## src/rtl/router_input_rr_arbiter_pkg.sv

```systemverilog
// Shared types for the router input round-robin arbiter: buffer state
// encoding and the priority-pointer advance rule.
package router_input_rr_arbiter_pkg;

    typedef enum logic {
        ST_EMPTY = 1'b0,
        ST_FULL  = 1'b1
    } buf_state_e;

    // Pointer moves to the requester just after the winner, wrapping at n-1.
    function automatic int rr_next(input int idx, input int n);
        if (idx == n - 1) begin
            return 0;
        end else begin
            return idx + 1;
        end
    endfunction

endpackage

```

## src/rtl/router_input_rr_arbiter_sel.sv

```systemverilog
// Combinational rotating-priority selector: first asserted request at or
// after ptr, wrapping around, reported as one-hot, index and any.
module rr_priority_sel #(
    parameter int p_ninputs = 4,
    parameter int p_pw      = $clog2(p_ninputs)
) (
    input  logic [p_ninputs-1:0] req,
    input  logic [p_pw-1:0]      ptr,
    output logic [p_ninputs-1:0] grant,
    output logic [p_pw-1:0]      index,
    output logic                 any
);

    // Scan ptr, ptr+1, ... and latch the first hit; later hits are masked by any.
    always_comb begin
        int  pos_s;
        logic hit_s;
        grant = '0;
        index = '0;
        any   = 1'b0;
        pos_s = 0;
        hit_s = 1'b0;
        for (int k = 0; k < p_ninputs; k++) begin
            if (int'(ptr) + k >= p_ninputs) begin
                pos_s = int'(ptr) + k - p_ninputs;
            end else begin
                pos_s = int'(ptr) + k;
            end
            hit_s        = req[pos_s] & ~any;
            grant[pos_s] = grant[pos_s] | hit_s;
            index        = hit_s ? p_pw'(pos_s) : index;
            any          = any | hit_s;
        end
    end

endmodule

```

## src/rtl/router_input_rr_arbiter.sv

```systemverilog
// Round-robin arbiter feeding a one-entry output register in front of the
// router input port; sustains one packet per cycle.
module router_input_rr_arbiter
    import router_input_rr_arbiter_pkg::*;
#(
    parameter int p_nbits   = 32,
    parameter int p_ninputs = 4
) (
    input  logic                         clk,
    input  logic                         reset,
    input  logic                         in_val [p_ninputs],
    input  logic [p_nbits-1:0]           in_msg [p_ninputs],
    output logic                         in_rdy [p_ninputs],
    output logic                         out_val,
    output logic [p_nbits-1:0]           out_msg,
    input  logic                         out_rdy,
    output logic [$clog2(p_ninputs)-1:0] grant_id
);

    localparam int PW = $clog2(p_ninputs);

    buf_state_e             state_r;
    buf_state_e             state_next_s;
    logic [PW-1:0]          ptr_r;
    logic [p_ninputs-1:0]   req_s;
    logic [p_ninputs-1:0]   grant_s;
    logic [PW-1:0]          sel_index_s;
    logic                   any_s;
    logic                   can_load_s;
    logic                   load_s;

    // Flatten per-requester valids for the selector.
    always_comb begin
        req_s = '0;
        for (int i = 0; i < p_ninputs; i++) begin
            req_s[i] = in_val[i];
        end
    end

    rr_priority_sel #(
        .p_ninputs (p_ninputs),
        .p_pw      (PW)
    ) u_sel (
        .req   (req_s),
        .ptr   (ptr_r),
        .grant (grant_s),
        .index (sel_index_s),
        .any   (any_s)
    );

    // Slot is free if empty, or if the router drains it this same cycle.
    always_comb begin
        can_load_s = (state_r == ST_EMPTY) | out_rdy;
        load_s     = can_load_s & any_s;
    end

    // Ready goes only to the selected requester, and only when a load can happen.
    always_comb begin
        for (int i = 0; i < p_ninputs; i++) begin
            in_rdy[i] = can_load_s & any_s & grant_s[i];
        end
    end

    // Buffer state register.
    always_ff @(posedge clk) begin
        if (reset) begin
            state_r <= ST_EMPTY;
        end else begin
            state_r <= state_next_s;
        end
    end

    // Buffer next state: a load always leaves it full, a drain without load empties it.
    always_comb begin
        state_next_s = state_r;
        case (state_r)
            ST_EMPTY: begin
                if (any_s) begin
                    state_next_s = ST_FULL;
                end else begin
                    state_next_s = ST_EMPTY;
                end
            end
            ST_FULL: begin
                if (out_rdy && !any_s) begin
                    state_next_s = ST_EMPTY;
                end else begin
                    state_next_s = ST_FULL;
                end
            end
            default: state_next_s = ST_EMPTY;
        endcase
    end

    // Valid to the router is the buffer occupancy.
    always_comb begin
        out_val = (state_r == ST_FULL);
    end

    // Packet, winner id and priority pointer; all held unless a new packet loads.
    always_ff @(posedge clk) begin
        if (reset) begin
            out_msg  <= '0;
            grant_id <= '0;
            ptr_r    <= '0;
        end else if (load_s) begin
            out_msg  <= in_msg[sel_index_s];
            grant_id <= sel_index_s;
            ptr_r    <= PW'(rr_next(int'(sel_index_s), p_ninputs));
        end else begin
            out_msg  <= out_msg;
            grant_id <= grant_id;
            ptr_r    <= ptr_r;
        end
    end

endmodule

```

## config.mk

```make
export PLATFORM = ihp-sg13g2
export DESIGN_NAME = router_input_rr_arbiter
export DESIGN_NICKNAME = d
export VERILOG_FILES = /design/src/rtl/router_input_rr_arbiter_pkg.sv /design/src/rtl/router_input_rr_arbiter_sel.sv /design/src/rtl/router_input_rr_arbiter.sv
export SDC_FILE = /design/constraint.sdc
export NUM_CORES = 1
export LEC_CHECK = 0
export ABC_AREA = 0
export BUFFER_PORTS_ARGS = -buffer_cell sg13g2_buf_1
export CAP_MARGIN = 10
export CORE_UTILIZATION = 45
export DETAILED_ROUTE_END_ITERATION = 7
export PLACE_DENSITY = 0.8
export SETUP_SLACK_MARGIN = 0.3
export SLEW_MARGIN = 5
export SYNTH_ARGS = -nofsm -noshare
export SYNTH_HDL_FRONTEND = slang
export SYNTH_SLANG_ARGS = --single-unit
export TNS_END_PERCENT = 5
```

## constraint.sdc

```tcl
create_clock -name clk -period 1.8 [get_ports clk]
set_input_delay 0.45 -clock clk [delete_from_list [all_inputs] [get_ports clk]]
set_output_delay 0.45 -clock clk [all_outputs]
set_load 0.02 [all_outputs]
```

# After elaboration in Yosys (flattened, before gate mapping)
# Cells that the tools add are included.
[totals] register_bits=37 inputBits=135 output_inout_bits=39 elab_cells=104
[classes] add_sub_neg=8 magnitude_cmp=13 eq_ne=1 mux=50 n_bitwise=22 n_reduce_logical=6
[op_table] op="two-way mux 32 bit" n=6
[op_table] op="greater-or-equal comparator 32 x 1 -> 1 bit (second input constant)" n=4
[op_table] op="less-than comparator 32 x 4 -> 1 bit (second input constant)" n=4
[op_table] op="greater-or-equal comparator 32 x 4 -> 1 bit (second input constant)" n=3
[op_table] op="subtractor 32 x 4 -> 32 bit (second input constant)" n=3
[op_table] op="binary-select mux 32 bit (select 2 bit)" n=1
[op_table] op="two-way mux 1 bit" n=22
[op_table] op="binary-select mux 1 bit (select 2 bit)" n=8
[op_table] op="bitwise mux 4 bit" n=3
[op_table] op="two-way mux 2 bit" n=5
[op_table] op="bitwise AND 1 bit" n=8
[op_table] op="demux 1 bit (select 2 bit)" n=4
[op_table] op="bitwise OR 1 bit" n=8
[op_table] op="adder 2 x 2 -> 3 bit (second input constant)" n=2
[op_table] op="logical AND 1 bit" n=5
[op_table] op="bitwise AND 4 bit" n=1
[op_table] op="inverter 1 bit" n=4
[op_table] op="subtractor 2 x 3 -> 4 bit (second input constant)" n=1
[op_table] op="adder 2 x 1 -> 3 bit (second input constant)" n=1
[op_table] op="greater-or-equal comparator 2 x 3 -> 1 bit (second input constant)" n=1
[op_table] op="greater-or-equal comparator 3 bit (second input constant)" n=1
[op_table] op="inverter 2 -> 3 bit" n=1
[op_table] op="adder 2 x 1 -> 2 bit (second input constant)" n=1
[op_table] op="equality test 2 x 1 -> 1 bit (second input constant)" n=1
[op_table] op="other kinds (2)" n=2

# Depth between registers and ports, before layout
# Gate-level depths: netlist (run 1).
[logic_depth] word_depth=23 ltp_mapped=9 ltp_nobuf=6

# Modules after synthesis
# Synthesis (run 1) repeated with hierarchy kept, for this count alone.
[unflattened] cells_unflattened=241 area_unflattened_um2=4942.4
[by_module_without_submodules] mod="router_input_rr_arbiter" n_inst=1 cells_each=212 area_each_um2=4659.4
[by_module_without_submodules] mod="rr_priority_sel" n_inst=1 cells_each=29 area_each_um2=283.0

# Worst setup path after synthesis (run 1)
# OpenSTA, ideal clock, no wires.
[synth_timing] kind="in2out" from="in in_val[3] (netlist name)" to="out in_rdy[0] (netlist name)" arrival_ns=1.176 t_required_ns=1.350 slack_ns=0.174 cell_stages=6 n_path_buf=3 path_cell_list="mux2_1 a221oi_1 buf_4 buf_16 buf_16 and3_1"
[synth_lines] item="start, declared" line="router_input_rr_arbiter.sv:11" source="input logic in_val [p_ninputs],"
[synth_lines] item="end, declared" line="router_input_rr_arbiter.sv:13" source="output logic in_rdy [p_ninputs],"

==> results.cfg, run 1 <==
[run_status]
status = finished, final reports clean

[pwr]
p_leak_uw = 0.243
p_int_uw = 1790
p_sw_uw = 566
comb_power_share = 0.307
p_clk_frac = 0.158
finalPower_uw = 2360
p_sw_frac = 0.240
power_density_nw_per_um2 = 346
pwr-share-seq = 0.535
irDropWorstVdd_v = 0.00427

[setup_path]
reg2reg_depth = 8
worstPathMaxFanout = 5
cp_slowest_stage_delay_ns = 0.14
cp.arrival_ns = 1.19
worstSetupPathType = in -> out
crit_required_ns = 1.35
cp_cell_sequence = buf_8 > buf_2 > nor2_1 > a21oi_1 > o21ai_1 > and3_1 > buf_1
critical_path.slowest_cell = and3_1
endpoint_kind = primary output
start_kind = input pin

[yosys]
synthDistinctLibCells = 24
synth_simple_gate_area_frac = 0.161
synth_top_area_cell = dfrbpq_1
ys_ff_latch = 37
synth_comb_area_leader = multiplexers
synth_compound_area_frac = 0.130
synthXorXnorAreaFrac = 0
synth_warnings = 1
syn_area_per_cell_um2 = 18.0
muxShareOfSynthArea = 0.248
syn_area_um2 = 4820
netlist.area_leader.share = 0.376
synthCells = 268
synth_area_leaders = dfrbpq_1, mux2_1, mux4_1
ys_seq_area_frac = 0.376

[routing]
dr.pass1.iters = 4
wirelength_um = 13900
via_count = 2811
detail_route.wl_per_cell_um = 26.1
ant_nets = 0
drc = 0
drt_iter0_markers = 220
maxUsedRoutingLayer = Metal5
wl_metal4_um = 494
viasPerCell = 5.28
routed-wl-metal3_um = 5660
wl_metal2_um = 7740

[min_path]
holdPathStages = 2
min_path_type = reg -> reg

[sta]
max_freq_ghz = 0.609
period_share = 0.912
holdWs_ns = 0.295
finalSetupViolCount = 0
fin_tns_setup_ns = 0
fin_skew_ns = 0.00654
rsz0062_at_grt = true
period_minus_slack_ns = 1.64
hold_viol_final = 0
drv_slew = 0
tightest_slew_ns = 0.270
relSlewSlack = 0.892
drv_fanout = 0

[flow_run]
cap_violations = 0

[global_route]
grt_first_pass_wirelength_um = 20600
grt_usage = 0.0970
antenna_found_initial = 0
grt-ovfl-total = 0
grt_pass1_vias = 2912
grt_max_degree = 9

[layout]
antennaDiodeCount = 0
final_nets = 666
drive_gt1_frac = 0.109
multi_input_area_um2 = 2610
fin_cells = 532
area_growth_pct = 41.7
postLayoutCoreUtil = 0.676
fillerInstances = 520
regArea_um2 = 1810

[placement]
portBuffers = 173
gp_congestion = 0.599
post-dp-hpwl_um = 11100
dp_cells = 489

[clock_tree]
cts_sinks = 37
clkTransAtPathRegs_ns = 0.04
cts_buffers = 9
htree_levels = 3
hold_buffers = 0
cts_tree = built
cts_root_buffer = buf_4
clk_latency_ns = 0.22
cts_buffer_depth = 2

[floorplan]
core_area_um2 = 10100
initial_core_util = 0.477
io_pins = 174
taps = 0
dieArea_um2 = 19200
die_h_um = 138
std_cell_rows = 26
die_w_um = 138
==> cell usage in the layout, fill, tap and decap left out, drive strengths merged, types with 4 or more instances in the layout <==
| master | Yosys | routed |
|---|---|---|
| tiehi | 1 | 37 |
| a21oi | 33 | 33 |
| inv | 4 | 7 |
| mux4 | 8 | 8 |
| mux2 | 49 | 49 |
| nor2b | 12 | 12 |
| nor3 | 9 | 9 |
| nor2 | 13 | 13 |
| dfrbpq | 37 | 37 |
| buf | 21 | 246 |
| o21ai | 12 | 12 |
| nand2 | 40 | 40 |
| or2 | 4 | 4 |
| a22oi | 16 | 16 |
==> area by class of cell <==
class	instances	area share
tie cells	37	0.0393
clock inverters	3	0.00239
multi-input cells	205	0.383
inverters	4	0.00319
flip-flops and latches	37	0.266
repair buffers	237	0.288
clock buffers	9	0.0191
==> per-layer routing <==
metal / track usage / vias to the layer above
Metal3: 0.134 / 76
Metal4: 0.00291 / 2
Metal5: 0 / -
Metal1: - / 1489
Metal2: 0.269 / 1244
==> path summary, 6_finish.rpt <==
check,end,start,slack [ns]
worst max-delay path,in_rdy[3],in_val[1],0.16
worst min-delay path,out_msg[1],out_msg[1],0.29
worst min register to register,out_msg[1],out_msg[1],0.29
worst max register to register,out_msg[6],ptr_r[1],0.23
==> through the flow <==
| step | setup WS, ns | area [µm²] |
|---|---|---|
| final | 0.159 | 6830 |
| after global routing | 0.0864 | 6830 |
| after CTS | 0.280 | 6770 |
| after detailed placement | -0.0675 | 6290 |
| after global placement | 0.0406 | 6290 |
| after floorplan | 0.179 | 5080 |
==> cell usage after synthesis <==
cell      count
or2_1         4
nand2_1      39
nor2_2        9
a22oi_1      16
nor2b_1      12
buf_8         5
and2_1        3
nand3_1       1
nor2_1        4
a21oi_1      33
and3_1        2
tiehi         1
inv_1         4
nor3_2        9
o21ai_1      12
mux2_1       49
buf_4         4
dfrbpq_1     37
buf_16        3
nand2_2       1
buf_2         1
buf_1         8
mux4_1        8
a221oi_1      3
==> power groups by stage <==
stage | clock network [µW] | registers, µW | logic [µW]
3_3_place_gp | 0 | 1270 | 661
2_1_floorplan | 0 | 1320 | 458
6_report | 373 | 1260 | 726
4_1_cts | 382 | 1260 | 714
3_5_place_dp | 0 | 1270 | 678
5_1_grt | 420 | 1270 | 785
==> registers in the layout (all words and copies together), names as in the netlist <==
signal,count
grant_id,2
out_val,1
ptr_r,2
out_msg,32
==> logic make-up (layout without fill, tap and decap cells) <==
family / count (synthesis) / after routing
AND/OR/NAND/NOR: 84 / 84
AO/OA/AOI/OAI: 64 / 64
multiplexers: 57 / 57
flip-flops: 37 / 37
buffers and inverters: 25 / 253
other: 1 / 37
==> critical path: cells and delay by family <==
| family | cells | cell delay (ns) |
|---|---|---|
| AOI/OAI and AO/OA | 2 | 0.20 |
| and+or+nand+nor | 2 | 0.26 |
| buffers and inverters | 3 | 0.29 |
==> timing repair <==
action / 4_1_cts / 5_1_grt
pin swaps: 7 / 3
gates cloned: 0 / 0
setup buffers: 29 / 2
endpoints found under the setup margin: 34 / 38
gates resized for setup: 23 / 7
Power figures use the tool's default switching activity.
==> run 2, diff against run 1 <==
--- a/config.mk
+++ b/config.mk
@@ -6,7 +6,7 @@
 export NUM_CORES = 1
 export LEC_CHECK = 0
 export ABC_AREA = 0
-export BUFFER_PORTS_ARGS = -buffer_cell sg13g2_buf_1
+export BUFFER_PORTS_ARGS = -buffer_cell sg13g2_buf_2
 export CAP_MARGIN = 10
 export CORE_UTILIZATION = 45
 export DETAILED_ROUTE_END_ITERATION = 7
==> results.cfg, run 2 (synthesized netlist as in run 1, its figures left out) <==
[sta]
max_freq_ghz = 0.621
drv_slew = 0
finalSetupViolCount = 0
rsz0062_at_grt = true
fin_skew_ns = 0.00310
hold_viol_final = 0
tightest_slew_ns = 0.231
relSlewSlack = 0.908
setup_slack_ns = 0.189
fin_tns_setup_ns = 0
drv_fanout = 0
period_minus_slack_ns = 1.61
period_share = 0.895

[run_status]
status = finished, final reports clean

[global_route]
grt_max_degree = 9
grt_pass1_vias = 2894
antenna_found_initial = 0
grt_usage = 0.0919
grt_first_pass_wirelength_um = 19700
grt-ovfl-total = 0

[layout]
top_regs = out_msg (32), grant_id (2), ptr_r (2)
antennaDiodeCount = 0
regArea_um2 = 1810
final_nets = 656
area_growth_pct = 46.4
fin_cells = 522
largest_reg_flops = 32
fillerInstances = 496
postLayoutCellArea_um2 = 7050
drive_gt1_frac = 0.425
largest_register = out_msg
multi_input_area_um2 = 2610
postLayoutCoreUtil = 0.698
layout_commonest_cell = buf_2
final_cell_mix = buf_2, mux2_1, nand2_1, buf_1, tiehi

[clock_tree]
cts_root_buffer = buf_4
cts_tree = built
clk_latency_ns = 0.22
cts_sinks = 37
cts_buffer_depth = 2
clkTransAtPathRegs_ns = 0.04
htree_levels = 3
cts_buffers = 9
hold_buffers = 0

[setup_path]
r2r_start = ptr_r[1]
crit_required_ns = 1.90
critical_path.most_common_cell = buf_1
crit_buf_inv = 15
cp_slowest_stage_delay_ns = 0.12
worstPathMaxFanout = 6
start_kind = input pin
critPathTopFamily = buffers and inverters
worstSetupPathType = in -> reg
crit_cells = 17
cp.arrival_ns = 1.71
critical_path.slowest_cell = nor3_2
endpoint_kind = flip-flop
reg2reg_depth = 10
cp_cell_sequence = buf_2 > buf_4 > nor3_2 > buf_1 > buf_1 > buf_1 > buf_1 > buf_1 > buf_2 > buf_1 > buf_1 > buf_1 > buf_1 > buf_1 > buf_1 > buf_2 > a21oi_2
cp-startpoint = in_val[1]

[floorplan]
core_area_um2 = 10100
std_cell_rows = 26
dieArea_um2 = 19200
io_pins = 174
initial_core_util = 0.477
die_w_um = 138
taps = 0
die_h_um = 138

[routing]
dr.pass1.iters = 4
drt_iter0_markers = 184
viasPerCell = 5.25
wirelength_um = 13400
ant_nets = 0
detail_route.wl_per_cell_um = 25.7
via_count = 2741
drc = 0

[placement]
place_ws_ns = 0.0589
portBuffers = 173
gp_congestion = 0.585
dp_cells = 490
place_area_um2 = 6630
post-dp-hpwl_um = 10900

[min_path]
holdPathStages = 2
min_from = out_msg[19]
min_path_type = reg -> reg

[flow_run]
cap_violations = 0

[pwr]
p_leak_uw = 0.242
irDropWorstVdd_v = 0.00507
power_density_nw_per_um2 = 340
run 2: area by class of cell:
class / count / area share
clock buffer: 9 / 0.0185
clock inverter: 3 / 0.00232
inverter: 4 / 0.00309
multi-input combinational: 205 / 0.370
sequential: 37 / 0.257
tie: 37 / 0.0381
timing repair buffer: 227 / 0.310
run 2: final timing paths:
check                           slack [ns]          end
worst min register to register        0.30  out_msg[19]
worst min-delay path                  0.30  out_msg[19]
worst max-delay path                  0.19      out_val
worst max register to register        0.28  out_msg[31]
run 2: routing by layer:
metal   vias to the layer above  part of all wire  track usage  wire length [µm]
Metal3                       83              0.42        0.137              5630
Metal1                     1469                 -            -                 -
Metal5                        -                 0            0                 0
Metal4                        0             0.037      0.00242               491
Metal2                     1189              0.54        0.242              7310
run 2: stage by stage:
step           total power (µW)  hold slack, ns
3_5_place_dp               2010           0.289
5_1_grt                    2500           0.315
3_3_place_gp               1990           0.281
2_1_floorplan              1780           0.334
6_report                   2400           0.296
4_1_cts                    2400           0.301
run 2: power by group:
part	total, µW	switching (µW)	internal, µW
clock	367	179	188
sequential	1260	34.0	1230
combinational	764	343	420
total	2400	557	1840
run 2: repair_timing:
action	in CTS	in global routing
gates cloned	0	0
endpoints found under the setup margin	18	39
gates resized for setup	10	5
pin swaps	5	5
setup buffers	17	3
run 2: worst register-to-register path: cells and delay by family, from the launching register on:
family	cells	stage delay (ns)
buffers and inverters	4	0.56
AO/OA/AOI/OAI	3	0.30
multiplexers	1	0.22
flip-flops	1	0.21
AND/OR/NAND/NOR	2	0.10
==> run 3, diff against run 2 <==
--- a/config.mk
+++ b/config.mk
@@ -11,7 +11,6 @@
 export CORE_UTILIZATION = 45
 export DETAILED_ROUTE_END_ITERATION = 7
 export PLACE_DENSITY = 0.8
-export SETUP_SLACK_MARGIN = 0.3
 export SLEW_MARGIN = 5
 export SYNTH_ARGS = -nofsm -noshare
 export SYNTH_HDL_FRONTEND = slang
==> results.cfg, run 3 (synthesized netlist as in run 1, its figures left out) <==
[global_route]
grt_pass1_vias = 2840
metal4_usage = 0
grt_first_pass_wirelength_um = 19500
grt_util_metal3 = 0.134
antenna_found_initial = 0
use_metal2 = 0.248
grt_max_degree = 9
grt_usage = 0.0919
busiest_layer = Metal2
grt-ovfl-total = 0

[sta]
period_share = 0.928
max_freq_ghz = 0.598
finalSetupViolCount = 0
period_minus_slack_ns = 1.67
rsz0062_at_grt = false
relSlewSlack = 0.894
fin_tns_setup_ns = 0
fin_skew_ns = 0.00331
drv_fanout = 0
tightest_slew_ns = 0.265
drv_slew = 0
setup_slack_ns = 0.129
hold_viol_final = 0

[pwr]
p_leak_uw = 0.250
power_density_nw_per_um2 = 351
irDropWorstVdd_v = 0.00233

[placement]
portBuffers = 173
place_ws_ns = 0.0640
post-dp-hpwl_um = 11200
place_area_um2 = 6520
gp_congestion = 0.595

[floorplan]
initial_core_util = 0.477
die_w_um = 138
io_pins = 174
std_cell_rows = 26
dieArea_um2 = 19200
taps = 0
core_area_um2 = 10100
die_h_um = 138

[layout]
final_cell_mix = buf_2, mux2_1, nand2_1, dfrbpq_1, tiehi
area_growth_pct = 38.5
final_nets = 632
largest_reg_flops = 32
drive_gt1_frac = 0.422
fillerInstances = 553
multi_input_area_um2 = 2590
regArea_um2 = 1810
layout_commonest_cell = buf_2
postLayoutCellArea_um2 = 6670
antennaDiodeCount = 0
largest_register = out_msg
top_regs = out_msg (32), grant_id (2), ptr_r (2)

[setup_path]
critical_path.slowest_cell = dfrbpq_1
cp_slowest_stage_delay_ns = 0.27
cp.arrival_ns = 1.22
crit_required_ns = 1.35
start_kind = flip-flop
cp_cell_sequence = mux2_1 > a221oi_1 > buf_2 > and3_1 > buf_2
worstSetupPathType = reg -> out
critical_path.most_common_cell = buf_2
endpoint_kind = primary output
worstPathMaxFanout = 7

[routing]
ant_nets = 0
viasPerCell = 5.28
dr.pass1.iters = 4
wirelength_um = 13000
via_count = 2631
drc = 0
drt_iter0_markers = 125
detail_route.wl_per_cell_um = 26.1

[clock_tree]
htree_levels = 3
clk_latency_ns = 0.22
clkTransAtPathRegs_ns = 0.04
cts_buffer_depth = 2
cts_sinks = 37
cts-resized-gates = 0
cts_root_buffer = buf_4
postCtsSetupBuffers = 0
cts_buffers = 9
cts_tree = built
hold_buffers = 0

[run_status]
status = finished, final reports clean

[min_path]
min_path_type = reg -> reg

[flow_run]
cap_violations = 0
==> run 3: layer usage <==
layer   share of wire  wire, µm
Metal5              0         0
Metal4         0.0085       110
Metal3           0.42      5510
Metal2           0.57      7370
==> run 3: critical path, delay by kind of cell (launching register included) <==
| family | cells | cell delay (ns) |
|---|---|---|
| AND/OR/NAND/NOR | 1 | 0.13 |
| buffers and inverters | 2 | 0.26 |
| multiplexers | 1 | 0.20 |
| flip-flops | 1 | 0.27 |
| AO/OA/AOI/OAI | 1 | 0.14 |
==> run 3: where the power goes <==
group          total, µW  internal [µW]  switching [µW]
Clock                373            188             185
Sequential          1260           1230            34.2
Combinational        706            374             332
Total               2340           1790             550
==> run 3: path summary, 6_finish.rpt <==
path                                  start           to  slack [ns]  cells after the start
worst max-delay path               ptr_r[1]    in_rdy[0]        0.13                      5
worst min-delay path            out_msg[30]  out_msg[30]        0.30                      2
worst max register to register     ptr_r[1]  out_msg[24]        0.27                      8
worst min register to register  out_msg[30]  out_msg[30]        0.30                      2
==> run 3: area by class of cell <==
class,instances,area share
clock buffers,9,0.0196
clock inverters,3,0.00245
inverters,4,0.00327
multi-input cells,205,0.389
flip-flops and latches,37,0.272
tie cells,37,0.0403
repair buffers,203,0.273
==> run 3: per-stage QoR <==
step	utilization	cells	hold slack (ns)	total power [µW]
after floorplan	-	304	0.334	1780
after global placement	0.646	486	0.282	1960
after detailed placement	0.646	486	0.288	1980
after CTS	0.660	498	0.299	2350
after global routing	0.660	498	0.313	2450
final	0.660	498	0.299	2340
